**src/rtl/ped_request_conditioner.sv**
```systemverilog
`timescale 1ns/1ps
// Pedestrian button conditioner: 2-FF sync, debounce, one latched request per direction held until served.
// Press to req_pending takes DEBOUNCE+2 edges; there is no backpressure, and release is driven only by serve.
module ped_request_conditioner #(
    parameter int DEBOUNCE = 4,
    parameter int LOCKOUT  = 10,
    parameter int MAX_WAIT = 50,
    parameter int CNT_W    = 8
) (
    input  logic             clk,
    input  logic             reset_n,
    input  logic [1:0]       btn_n,
    input  logic [1:0]       serve,
    input  logic             clear_flags,
    output logic             crosswalk_0,
    output logic             crosswalk_1,
    output logic [1:0]       req_pending,
    output logic [1:0]       wait_overrun,
    output logic [CNT_W-1:0] press_cnt_0,
    output logic [CNT_W-1:0] press_cnt_1
);

    localparam int DB_W = (DEBOUNCE > 1) ? $clog2(DEBOUNCE) : 1;
    localparam int LK_W = (LOCKOUT > 1) ? $clog2(LOCKOUT) : 1;
    localparam int WT_W = $clog2(MAX_WAIT + 1);

    typedef enum logic [1:0] {
        ST_IDLE,
        ST_PENDING,
        ST_SERVING,
        ST_LOCKOUT
    } state_t;

    logic [CNT_W-1:0] pc [2];

    for (genvar ch = 0; ch < 2; ch++) begin : g_ch
        logic            sync1;
        logic            sync2;
        logic            deb;
        logic            deb_q;
        logic [DB_W-1:0] db_cnt;
        logic [WT_W-1:0] wait_cnt;
        logic [LK_W-1:0] lk_cnt;
        logic [CNT_W-1:0] cnt;
        logic            ovr;
        logic            press;
        logic            ovr_set;
        state_t          state;
        state_t          state_nxt;

        always_ff @(posedge clk) begin
            if (reset_n) begin
                sync1  <= 1'b1;
                sync2  <= 1'b1;
                deb    <= 1'b1;
                deb_q  <= 1'b1;
                db_cnt <= '0;
            end else begin
                sync1 <= btn_n[ch];
                sync2 <= sync1;
                deb_q <= deb;
                if (sync2 == deb) begin
                    db_cnt <= '0;
                end else if (db_cnt == DB_W'(DEBOUNCE - 1)) begin
                    deb    <= sync2;
                    db_cnt <= '0;
                end else begin
                    db_cnt <= db_cnt + 1'b1;
                end
            end
        end

        // Only the 1->0 edge of the debounced level is a press; release is silent.
        assign press   = deb_q & ~deb;
        assign ovr_set = (state == ST_PENDING) && (wait_cnt == WT_W'(MAX_WAIT - 1));

        always_comb begin
            state_nxt = state;
            case (state)
                ST_IDLE:    if (press)      state_nxt = ST_PENDING;
                ST_PENDING: if (serve[ch])  state_nxt = ST_SERVING;
                ST_SERVING: if (!serve[ch]) state_nxt = ST_LOCKOUT;
                ST_LOCKOUT: if (lk_cnt == '0) state_nxt = ST_IDLE;
                default:                    state_nxt = ST_IDLE;
            endcase
        end

        always_ff @(posedge clk) begin
            if (reset_n) begin
                state    <= ST_IDLE;
                wait_cnt <= '0;
                lk_cnt   <= '0;
                cnt      <= '0;
                ovr      <= 1'b0;
            end else begin
                state <= state_nxt;
                if (state == ST_IDLE && press) begin
                    wait_cnt <= '0;
                end else if (state == ST_PENDING && wait_cnt != WT_W'(MAX_WAIT)) begin
                    wait_cnt <= wait_cnt + 1'b1;
                end
                // Loaded with LOCKOUT-1 so the channel spends exactly LOCKOUT cycles there.
                if (state == ST_SERVING && !serve[ch]) begin
                    lk_cnt <= LK_W'(LOCKOUT - 1);
                end else if (state == ST_LOCKOUT && lk_cnt != '0) begin
                    lk_cnt <= lk_cnt - 1'b1;
                end
                ovr <= (ovr & ~clear_flags) | ovr_set;
                if (press && cnt != '1) begin
                    cnt <= cnt + 1'b1;
                end
            end
        end

        assign req_pending[ch]  = (state == ST_PENDING);
        assign wait_overrun[ch] = ovr;
        assign pc[ch]           = cnt;
    end

    assign crosswalk_0 = ~req_pending[0];
    assign crosswalk_1 = ~req_pending[1];
    assign press_cnt_0 = pc[0];
    assign press_cnt_1 = pc[1];

endmodule
```
**config.mk**
```make
export PLATFORM = asap7
export DESIGN_NAME = ped_request_conditioner
export DESIGN_NICKNAME = d
export VERILOG_FILES = /design/src/rtl/ped_request_conditioner.sv
export SDC_FILE = /design/constraint.sdc
export NUM_CORES = 1
export LEC_CHECK = 0
export BUFFER_PORTS_ARGS = -buffer_cell BUFx4_ASAP7_75t_R
export CORE_UTILIZATION = 63
export CORNER = WC
export CTS_CLUSTER_DIAMETER = 10
export DETAILED_ROUTE_END_ITERATION = 16
export PLACE_DENSITY = 0.95
export SKIP_LAST_GASP = 1
export SYNTH_ARGS = -nofsm -noshare
export SYNTH_HDL_FRONTEND = slang
export SYNTH_SLANG_ARGS = --single-unit
```
**constraint.sdc**
```tcl
# times in ps, capacitances in fF
create_clock -name clk -period 970 [get_ports clk]
set_input_delay 97 -clock clk [delete_from_list [all_inputs] [get_ports clk]]
set_output_delay 97 -clock clk [all_outputs]
set_load 0.5 [all_outputs]
```
==> metrics.md, run 1 <==
| Metric | Value |
|---|---|
| Reg clk slew, reported paths | 73 ps |
| All-Layer GR Usage | 7.72% |
| Sink count of the clock tree | 54 |
| Antenna diode count | 0 |
| Number of nets in the synthesized netlist | 286 |
| Crit Path Max Fanout | 7 |
| Pre-antenna DRT Iters | 2 |
| Die boundary width | 9.59 um |
| Row count | 27 |
| Pwr Density | 1920 nW/um^2 |
| Status | finished clean |
| Clk network pwr share | 28.9% |
| Count of filler cells inserted in the layout | 259 |
| Depth of the CTS H-tree | 2 |
| Post-layout nets | 306 |
| Combined buffer and inverter count along the critical path | 3 |
| Share of total power in combinational logic | 3.6% |
| Final Skew | 9.42 ps |
| Category of the critical setup timing path | flop to output port |
| Final core occ | 72.9% |
| Y dimension of the die | 9.59 um |
| Fmax | 2040 MHz |
| WL final | 530 um |
| Fraction of layout cells with a size suffix above 1 | 30.7% |
| Routed len/inst | 1.50 um |
| CP Capture Type | output port |
| Proportion of synthesized flip-flops having asynchronous set or reset | 0% |
| # hold bufs at CTS | 0 |
| Gate count of the mapped netlist | 279 |
| Residual antenna-violating net count after detailed routing | 0 |
| Average footprint of a synthesized cell | 0.130 um^2 |
| Clock tree from TritonCTS | built |
| Startpoint class of the critical path | flop |
| Number of gates resized after CTS | 0 |
| Clock network latency to the later pin of the worst-skew pair | 87 ps |
| Total die area | 91.9 um^2 |
| Count of yosys warnings during synthesis | 1 |
| Top flip-flop cell by instance count after synthesis | DFFHQNx1_ASAP7_75t_R |
| Headroom to the max-slew limit | 19.3% |
| Most instantiated cells after synthesis | 54 x DFFHQNx1_ASAP7_75t_R, 42 x INVx1_ASAP7_75t_R, 18 x AND3x1_ASAP7_75t_R |
| Post-route clock period utilization | 50.6% |
| Number of placed cells counting well taps | 346 |
| Total congestion overflow | 0 |
| Total clock buffers created by CTS | 5 |
| CTS Root Buffer Type | BUFx2_ASAP7_75t_R |
| DRC violation total after the first TritonRoute iteration | 49 |
| Area fraction of the dominant cell type after synthesis | 43.4% |
| Vias after detailed routing | 2380 |
| Cell-internal power | 59.2 uW |
| Number of violations of the max-capacitance limit | 0 |
| Summed negative setup slack over all endpoints | 0 ps |
| Final cell count without fillers | 354 |
| Final slew viol count | 0 |
| Core area | 55.1 um^2 |
| Area contributors post-synth | DFFHQNx1_ASAP7_75t_R 43%, INVx1_ASAP7_75t_R 5.1%, AND3x1_ASAP7_75t_R 4.3% |
| Initial Util | 65.8% |
| Area added between synthesis and finish | 10.7% |
| Setup bufs post-CTS | 0 |
| Leading cell type by number of instances after synthesis | DFFHQNx1_ASAP7_75t_R |
| CP Data Arrival Time | 394 ps |
| Total Power | 77.1 uW |
| CP cell instances | INVx1 -> NAND2x1 -> INVx2 -> BUFx4 |
| Fin crit period | 491 ps |
| Count of final hold-check violations | 0 |
| Unrepaired setup endpoints after global routing | no |
| Final routed DRC violation total | 0 |
| Maximum buffer depth of the clock tree | 2 |
| Cell area after technology mapping | 36.3 um^2 |
| Flops & latches, synth | 54 |
| Min-delay worst type | input port to flop |
| Endpoints failing setup | 0 |
| Min Hold Slack | 43.1 ps |
| Static Leakage | 0.559 uW |
| Cell with the largest stage delay on the worst path | DFFHQNx1_ASAP7_75t_R |
| Actual slew at the worst max-slew pin | 258 ps |
| Peak VDD IR | 0.533 mV |
| Last weighted congestion value of the routability-driven placer | 0.525 |
| Share of the yosys chip area belonging to registers | 43.4% |
| Port bufs | 28 |
| Max incr delay on CP | 123 ps |
| Cell type with the highest aggregate area in the netlist | DFFHQNx1_ASAP7_75t_R |
| Worst EP required | 873 ps |
| Net switching power of the design | 17.3 uW |
| Count of unique library cells instantiated by Yosys | 28 |
| Number of global-route vias before repair | 2195 |
| Global-route wire length before repair | 914 um |
| Maximum number of pins on one net before global-route repair | 25 |
| Sequential share of power | 67.6% |
| Half-perimeter wire length after detailed placement | 393 um |
| Net Sw Frac | 22.4% |
| Family with the most delay on the worst path | buffers and inverters |
| Number of primary I/O pins | 29 |
| Average vias per placed instance | 6.72 |
[flip-flops by register name, summed over array words and instances, names as in the netlist]
name and flops:
g_ch.sync1 2, press_cnt_0 8, g_ch.db_cnt 4, g_ch.deb_q 2
g_ch.lk_cnt 8, press_cnt_1 8, g_ch.wait_cnt 12, g_ch.state 4
g_ch.ovr 2, g_ch.sync2 2, g_ch.deb 2
[through the flow]
| step | setup WS (ps) | cell area [um^2] |
|---|---|---|
| floorplan | 574 | 36.3 |
| global placement | 529 | 39.5 |
| detailed placement | 526 | 39.5 |
| CTS | 477 | 40.2 |
| global route | 460 | 40.2 |
| finish | 479 | 40.2 |
[cells in the final DEF, fill, tap and decap left out, types with 7 or more instances in the layout]
| master | n |
|---|---|
| XOR2x2_ASAP7_75t_R | 8 |
| OR3x1_ASAP7_75t_R | 10 |
| AO21x1_ASAP7_75t_R | 12 |
| INVx1_ASAP7_75t_R | 42 |
| AOI21x1_ASAP7_75t_R | 10 |
| OR4x1_ASAP7_75t_R | 12 |
| BUFx4_ASAP7_75t_R | 28 |
| OA21x2_ASAP7_75t_R | 8 |
| DFFHQNx1_ASAP7_75t_R | 54 |
| OA211x2_ASAP7_75t_R | 11 |
| OR2x2_ASAP7_75t_R | 7 |
| AND3x1_ASAP7_75t_R | 18 |
| OAI21x1_ASAP7_75t_R | 10 |
| AND2x2_ASAP7_75t_R | 11 |
| NOR2x1_ASAP7_75t_R | 14 |
| NAND2x1_ASAP7_75t_R | 12 |
[cells by family after synthesis]
logic type,share of synthesized area (%)
flops,43.4
buf+inv,8.64
simple gates,25.4
xor+xnor,4.86
compound gates,17.7
[layer usage]
layer	global-route usage, %	vias to the layer above	wire [um]
M6	0	0	0
M7	0	-	0
M2	17.1	1258	207
M5	2.00	0	14
M4	3.15	18	46
M3	15.4	125	261
M1	-	979	-
[power by group through the flow]
stage               logic, uW  registers (uW)  clock network [uW]
floorplan                2.07            54.2                   0
global route             2.88            52.1                24.0
global placement         2.72            54.2                   0
finish                   2.76            52.1                22.2
CTS                      2.77            52.1                22.4
detailed placement       2.76            54.2                   0
[worst paths after layout]
| kind | from | endpoint | slack (ps) | cells after the start |
|---|---|---|---|---|
| hold reg to reg | g_ch[1].sync1$_SDFF_PP1_ | g_ch[1].sync2$_SDFF_PP1_ | 66 | 1 |
| setup reg to reg | press_cnt_1[0]$_SDFFE_PP0P_ | press_cnt_1[6]$_SDFFE_PP0P_ | 572 | 4 |
| setup / recovery | g_ch[0].state[0]$_SDFFE_PP0P_ | req_pending[0] | 479 | 4 |
| hold / removal | btn_n[1] | g_ch[1].sync1$_SDFF_PP1_ | 43 | 2 |
[area by class of cell]
type / count / area (um^2) / share of cell area, %
clock buffer: 6 / 0.481 / 1.20
clock inverter: 2 / 0.146 / 0.363
inverter: 44 / 1.95 / 4.87
multi-input combinational: 166 / 17.4 / 43.3
sequential: 54 / 15.7 / 39.2
tap: 54 / 1.57 / 3.92
timing repair buffer: 28 / 2.86 / 7.12
Power figures use the tool's default switching activity.
==> run 2: changes to the inputs <==
CORE_UTILIZATION = 59   (was 63)
PLACE_DENSITY = 0.9   (was 0.95)
clock period = 500 ps   (was 970 ps; I/O delays follow)
==> run 2 against run 1 <==
Compared with the run above:
- register-to-register slack got worse by 460 ps
- power increased by 93%
- non-clock buffer count increased by 5
==> metrics.md, run 2 (synthesis results as in run 1) <==
| Metric | Value |
|---|---|
| Antenna diode count | 0 |
| DRC violation total after the first TritonRoute iteration | 94 |
| Startpoint class of the critical path | flop |
| WL final | 554 um |
| Half-perimeter wire length after detailed placement | 410 um |
| Vias after detailed routing | 2474 |
| Number of global-route vias before repair | 2276 |
| Flip-flop count of the largest register, all copies and words added | 12 |
| CP Data Arrival Time | 390 ps |
| Min-delay worst type | input port to flop |
| Cell with the largest stage delay on the worst path | DFFHQNx1_ASAP7_75t_R |
| Most common cell after layout, fill and taps aside | DFFHQNx1_ASAP7_75t_R |
| Total clock buffers created by CTS | 5 |
| Maximum number of pins on one net before global-route repair | 22 |
| Post-route clock period utilization | 88.0% |
| Number of gates resized after CTS | 0 |
| Peak VDD IR | 1.16 mV |
| Post-route setup slack | 59.9 ps |
| Last weighted congestion value of the routability-driven placer | 0.560 |
| Setup bufs post-CTS | 0 |
| Routed len/inst | 1.53 um |
| Count of final hold-check violations | 0 |
| Pre-antenna DRT Iters | 4 |
| Cell-internal power | 115 uW |
| Port bufs | 28 |
| Summed negative setup slack over all endpoints | 0 ps |
| Combined buffer and inverter count along the critical path | 3 |
| Maximum buffer depth of the clock tree | 2 |
| Unrepaired setup endpoints after global routing | no |
| Setup slack at placement | 118 ps |
| Endpoints failing setup | 0 |
| Static Leakage | 0.563 uW |
| WP depth | 4 |
| Number of violations of the max-capacitance limit | 0 |
| Row count | 28 |
| Clock tree from TritonCTS | built |
| Y dimension of the die | 9.84 um |
| Net Sw Frac | 22.5% |
| All-Layer GR Usage | 7.11% |
| Global-route wire length before repair | 930 um |
| Pwr Density | 3670 nW/um^2 |
| Fmax | 2270 MHz |
| Commonest non-fill, non-tap cells in the layout | 54 x DFFHQNx1_ASAP7_75t_R, 42 x INVx1_ASAP7_75t_R, 28 x BUFx4_ASAP7_75t_R |
| Clock network latency to the later pin of the worst-skew pair | 89 ps |
| Area added between synthesis and finish | 11.8% |
| Depth of the CTS H-tree | 2 |
| Clk network pwr share | 28.4% |
| Final slew viol count | 0 |
| Share of total power in combinational logic | 3.8% |
| Fin crit period | 440 ps |
| Number of primary I/O pins | 29 |
| Die boundary width | 9.84 um |
| Initial Util | 61.7% |
| Category of the critical setup timing path | flop to output port |
| Net switching power of the design | 33.5 uW |
| Core area | 58.8 um^2 |
| Reg clk slew, reported paths | 75 ps |
| Fraction of layout cells with a size suffix above 1 | 31.8% |
| CP cell instances | INVx1 -> NAND2x1 -> INVx2 -> BUFx4 |
| Residual antenna-violating net count after detailed routing | 0 |
| Depth of the most critical reg-to-reg path | 4 |
| Max incr delay on CP | 121 ps |
| # hold bufs at CTS | 3 |
| Register ranked first by flip-flop count | g_ch.wait_cnt |
| Post-layout nets | 311 |
| Sequential share of power | 67.8% |
| Headroom to the max-slew limit | 44.5% |
| Family with the most delay on the worst path | buffers and inverters |
| Total congestion overflow | 0 |
| CTS Root Buffer Type | BUFx2_ASAP7_75t_R |
| CP Capture Type | output port |
| Actual slew at the worst max-slew pin | 178 ps |
| Average vias per placed instance | 6.85 |
| Sink count of the clock tree | 54 |
| Worst EP required | 450 ps |
| Final routed DRC violation total | 0 |
| Number of cells on the worst hold path | 3 |
| Final Skew | 10.9 ps |
| Crit Path Max Fanout | 7 |
| Status | finished clean |
| Total die area | 96.8 um^2 |
run 2: cell count changes in the layout (fill, tap and decap cells not counted):
| cell | change |
|---|---|
| INVx3_ASAP7_75t_R | -1 |
| BUFx3_ASAP7_75t_R | +1 |
| BUFx4f_ASAP7_75t_R | -1 |
| BUFx2_ASAP7_75t_R | +6 |
run 2: cell type report:
cell class              count  area [um^2]
repair buffers             33         3.24
well taps                  56         1.63
clock buffers               7        0.510
inverters                  44         1.95
clock inverters             1       0.0729
fillers                   297         18.2
flip-flops and latches     54         15.7
multi-input cells         166         17.4
run 2: layer usage:
layer  vias up  routed length, um  global-route usage [%]
M7           -                  0                       0
M2        1336                209                    15.0
M3         128                289                    15.0
M4          21                 43                    2.29
M1         989                  -                       -
M6           0                  0                       0
M5           0                 12                    2.12
run 2: metrics by stage:
stage               hold WS [ps]  utilization (%)  std cells  instance area, um^2  total power (uW)
detailed placement          69.3             67.5        349                 39.7               110
global placement            67.8             67.5        349                 39.7               110
finish                      11.4             69.0        361                 40.5               149
floorplan                   66.4                -        279                 36.3               109
global route                6.86             69.0        361                 40.5               152
CTS                         2.72             68.8        360                 40.5               148
run 2: worst paths after layout:
path / startpoint / to / slack [ps]
worst max-delay path: g_ch[0].state[0]$_SDFFE_PP0P_ / req_pending[0] / 60
worst min-delay path: serve[1] / g_ch[1].lk_cnt[0]$_SDFFE_PP0P_ / 11
worst max register to register: press_cnt_1[0]$_SDFFE_PP0P_ / press_cnt_1[6]$_SDFFE_PP0P_ / 112
worst min register to register: g_ch[0].sync1$_SDFF_PP1_ / g_ch[0].sync2$_SDFF_PP1_ / 58
run 2: worst min-delay path, stage by stage:
cell	delay, ps
BUFx4_ASAP7_75t_R	31
OR3x1_ASAP7_75t_R	35
AOI21x1_ASAP7_75t_R	19
run 2: power groups by stage:
stage | sequential [uW] | combinational, uW | clock [uW]
CTS | 101 | 5.50 | 41.9
global route | 101 | 5.82 | 45.1
detailed placement | 105 | 5.18 | 0
floorplan | 105 | 3.69 | 0
global placement | 105 | 5.10 | 0
finish | 101 | 5.60 | 42.3
==> run 3: changes to the inputs <==
CORE_UTILIZATION = 48   (was 59)
PLACE_DENSITY = 0.78   (was 0.9)
SKIP_LAST_GASP = not set   (was 1)
==> run 3 against run 2 <==
Compared with the run above:
- clock-buffer cell count unchanged
- flip-flop and latch count unchanged
- core utilization decreased by 12 points
- final area increased by 1.7%
- first-iteration DRC count decreased by 60%
- via count decreased by 6.1%
- register-to-register slack improved by 6 ps
- combinational power about the same
- cell count increased by 1.7%
- critical path type unchanged
- largest power group unchanged
==> metrics.md, run 3 (synthesis results as in run 1) <==
| Metric | Value |
|---|---|
| Static Leakage | 0.575 uW |
| Die boundary width | 10.7 um |
| Maximum buffer depth of the clock tree | 2 |
| Endpoints failing setup | 0 |
| Number of violations of the max-capacitance limit | 0 |
| Crit Path Max Fanout | 7 |
| Routed len/inst | 1.47 um |
| Post-route clock period utilization | 89.6% |
| End of the critical path | req_pending[0] |
| First element of the critical path | g_ch[0].state[0]$_SDFFE_PP0P_ |
| Last weighted congestion value of the routability-driven placer | 0.537 |
| CP Data Arrival Time | 398 ps |
| Actual slew at the worst max-slew pin | 146 ps |
| Headroom to the max-slew limit | 54.5% |
| Unrepaired setup endpoints after global routing | no |
| Final Skew | 11.2 ps |
| Initial Util | 50.2% |
| Number of primary I/O pins | 29 |
| Fraction of layout cells with a size suffix above 1 | 31.8% |
| Row count | 31 |
| M3 Wirelength | 258 um |
| Peak VDD IR | 1.73 mV |
| Clock network latency to the later pin of the worst-skew pair | 91 ps |
| Total clock buffers created by CTS | 5 |
| Half-perimeter wire length after detailed placement | 394 um |
| WL final | 540 um |
| Core area | 72.3 um^2 |
| Depth of the most critical reg-to-reg path | 4 |
| Cell area after placement | 39.9 um^2 |
| Average vias per placed instance | 6.33 |
| DR WL M4 | 37 um |
| Pwr Density | 4080 nW/um^2 |
| CTS Root Buffer Type | BUFx2_ASAP7_75t_R |
| Final core occ | 57.0% |
| Worst EP required | 450 ps |
| Y dimension of the die | 10.7 um |
| Routed length on M2 | 225 um |
| Flip-flop count of the largest register, all copies and words added | 12 |
| Final slew viol count | 0 |
| Antenna diode count | 0 |
| Depth of the CTS H-tree | 2 |
| Setup bufs post-CTS | 0 |
| Pre-antenna DRT Iters | 2 |
| All-Layer GR Usage | 6.13% |
| DRC violation total after the first TritonRoute iteration | 38 |
| Number of global-route vias before repair | 2253 |
| Most common cell after layout, fill and taps aside | DFFHQNx1_ASAP7_75t_R |
| Fmax | 2230 MHz |
| Global-route wire length before repair | 915 um |
| Maximum number of pins on one net before global-route repair | 22 |
| Count of final hold-check violations | 0 |
| Register ranked first by flip-flop count | g_ch.wait_cnt |
| CP cell instances | INVx1 -> NAND2x1 -> INVx2 -> BUFx4 |
| Cell with the largest stage delay on the worst path | DFFHQNx1_ASAP7_75t_R |
| Clock tree from TritonCTS | built |
| Category of the critical setup timing path | flop to output port |
| # hold bufs at CTS | 4 |
| Port bufs | 28 |
| Worst R2R Start | press_cnt_1[0]$_SDFFE_PP0P_ |
| Post-layout nets | 311 |
| Fin crit period | 448 ps |
| Commonest non-fill, non-tap cells in the layout | 54 x DFFHQNx1_ASAP7_75t_R, 42 x INVx1_ASAP7_75t_R, 28 x BUFx4_ASAP7_75t_R |
| Residual antenna-violating net count after detailed routing | 0 |
| Max incr delay on CP | 124 ps |
| Total die area | 114 um^2 |
| Vias after detailed routing | 2322 |
| Number of gates resized after CTS | 0 |
| Endpoint of the lowest-slack register-to-register path | press_cnt_1[6]$_SDFFE_PP0P_ |
| Sink count of the clock tree | 54 |
| Startpoint class of the critical path | flop |
| Total congestion overflow | 0 |
| CP Capture Type | output port |
| Min-delay worst type | input port to flop |
| Area added between synthesis and finish | 13.7% |
| Slack of the worst reg-to-reg path | 118 ps |
| Status | finished clean |
| Reg clk slew, reported paths | 76 ps |
| Final routed DRC violation total | 0 |
| Summed negative setup slack over all endpoints | 0 ps |
| Final Cell Area | 41.2 um^2 |
==> run 3: cell count changes in the layout (fill, tap and decap cells not counted) <==
cell                previous run  this run
BUFx24_ASAP7_75t_R             0         1
BUFx6f_ASAP7_75t_R             0         1
BUFx4f_ASAP7_75t_R             0         1
BUFx3_ASAP7_75t_R              1         0
BUFx2_ASAP7_75t_R             11         9
INVx3_ASAP7_75t_R              1         0
INVx6_ASAP7_75t_R              0         1
==> run 3: how the worst min path moves through the flow <==
stage	start	endpoint	slack (ps)	depth (start not counted)
final	serve[1]	g_ch[1].lk_cnt[0]$_SDFFE_PP0P_	9	3
after global routing	serve[0]	g_ch[0].state[0]$_SDFFE_PP0P_	4	3
after CTS	serve[1]	g_ch[1].lk_cnt[0]$_SDFFE_PP0P_	6	3
after detailed placement	g_ch[0].sync1$_SDFF_PP1_	g_ch[0].sync2$_SDFF_PP1_	68	1
after global placement	g_ch[0].sync1$_SDFF_PP1_	g_ch[0].sync2$_SDFF_PP1_	68	1
after floorplan	btn_n[0]	g_ch[0].sync1$_SDFF_PP1_	66	1
==> run 3: where the power goes <==
part           switching [uW]  leakage (uW)  total [uW]  internal, uW
clock network            33.7        0.0186        61.7          28.0
registers               0.320         0.142         101           101
logic                    2.68         0.415        5.63          2.54
==> run 3: cell type report <==
cell class / instances / area [um^2]
clock buffers: 7 / 0.919
clock inverters: 1 / 0.117
fillers: 388 / 31.1
inverters: 44 / 1.95
multi-input cells: 166 / 17.4
flip-flops and latches: 54 / 15.7
well taps: 62 / 1.81
repair buffers: 33 / 3.30
==> run 3: metrics by stage <==
stage	power (uW)	hold WS, ps	setup slack (ps)	instances
finish	168	9.45	51.9	367
global route	171	4.44	26.8	367
CTS	169	6.39	49.5	367
detailed placement	110	68.0	121	355
global placement	110	67.5	125	355
floorplan	109	66.4	104	279
==> run 3: layer usage <==
layer	global-route usage (%)	vias to the layer above	part of all wire [%]
M1	-	989	-
M2	13.5	1236	42
M3	11.9	75	48
M4	2.27	22	6.9
M5	2.25	0	3.5
M6	0	0	0
M7	0	-	0
==> run 3: worst max-delay path, delay by kind of cell, from the launching register on <==
family        cells  cell delay (ps)
simple gates      1               53
buf+inv           3              132
flops             1              124
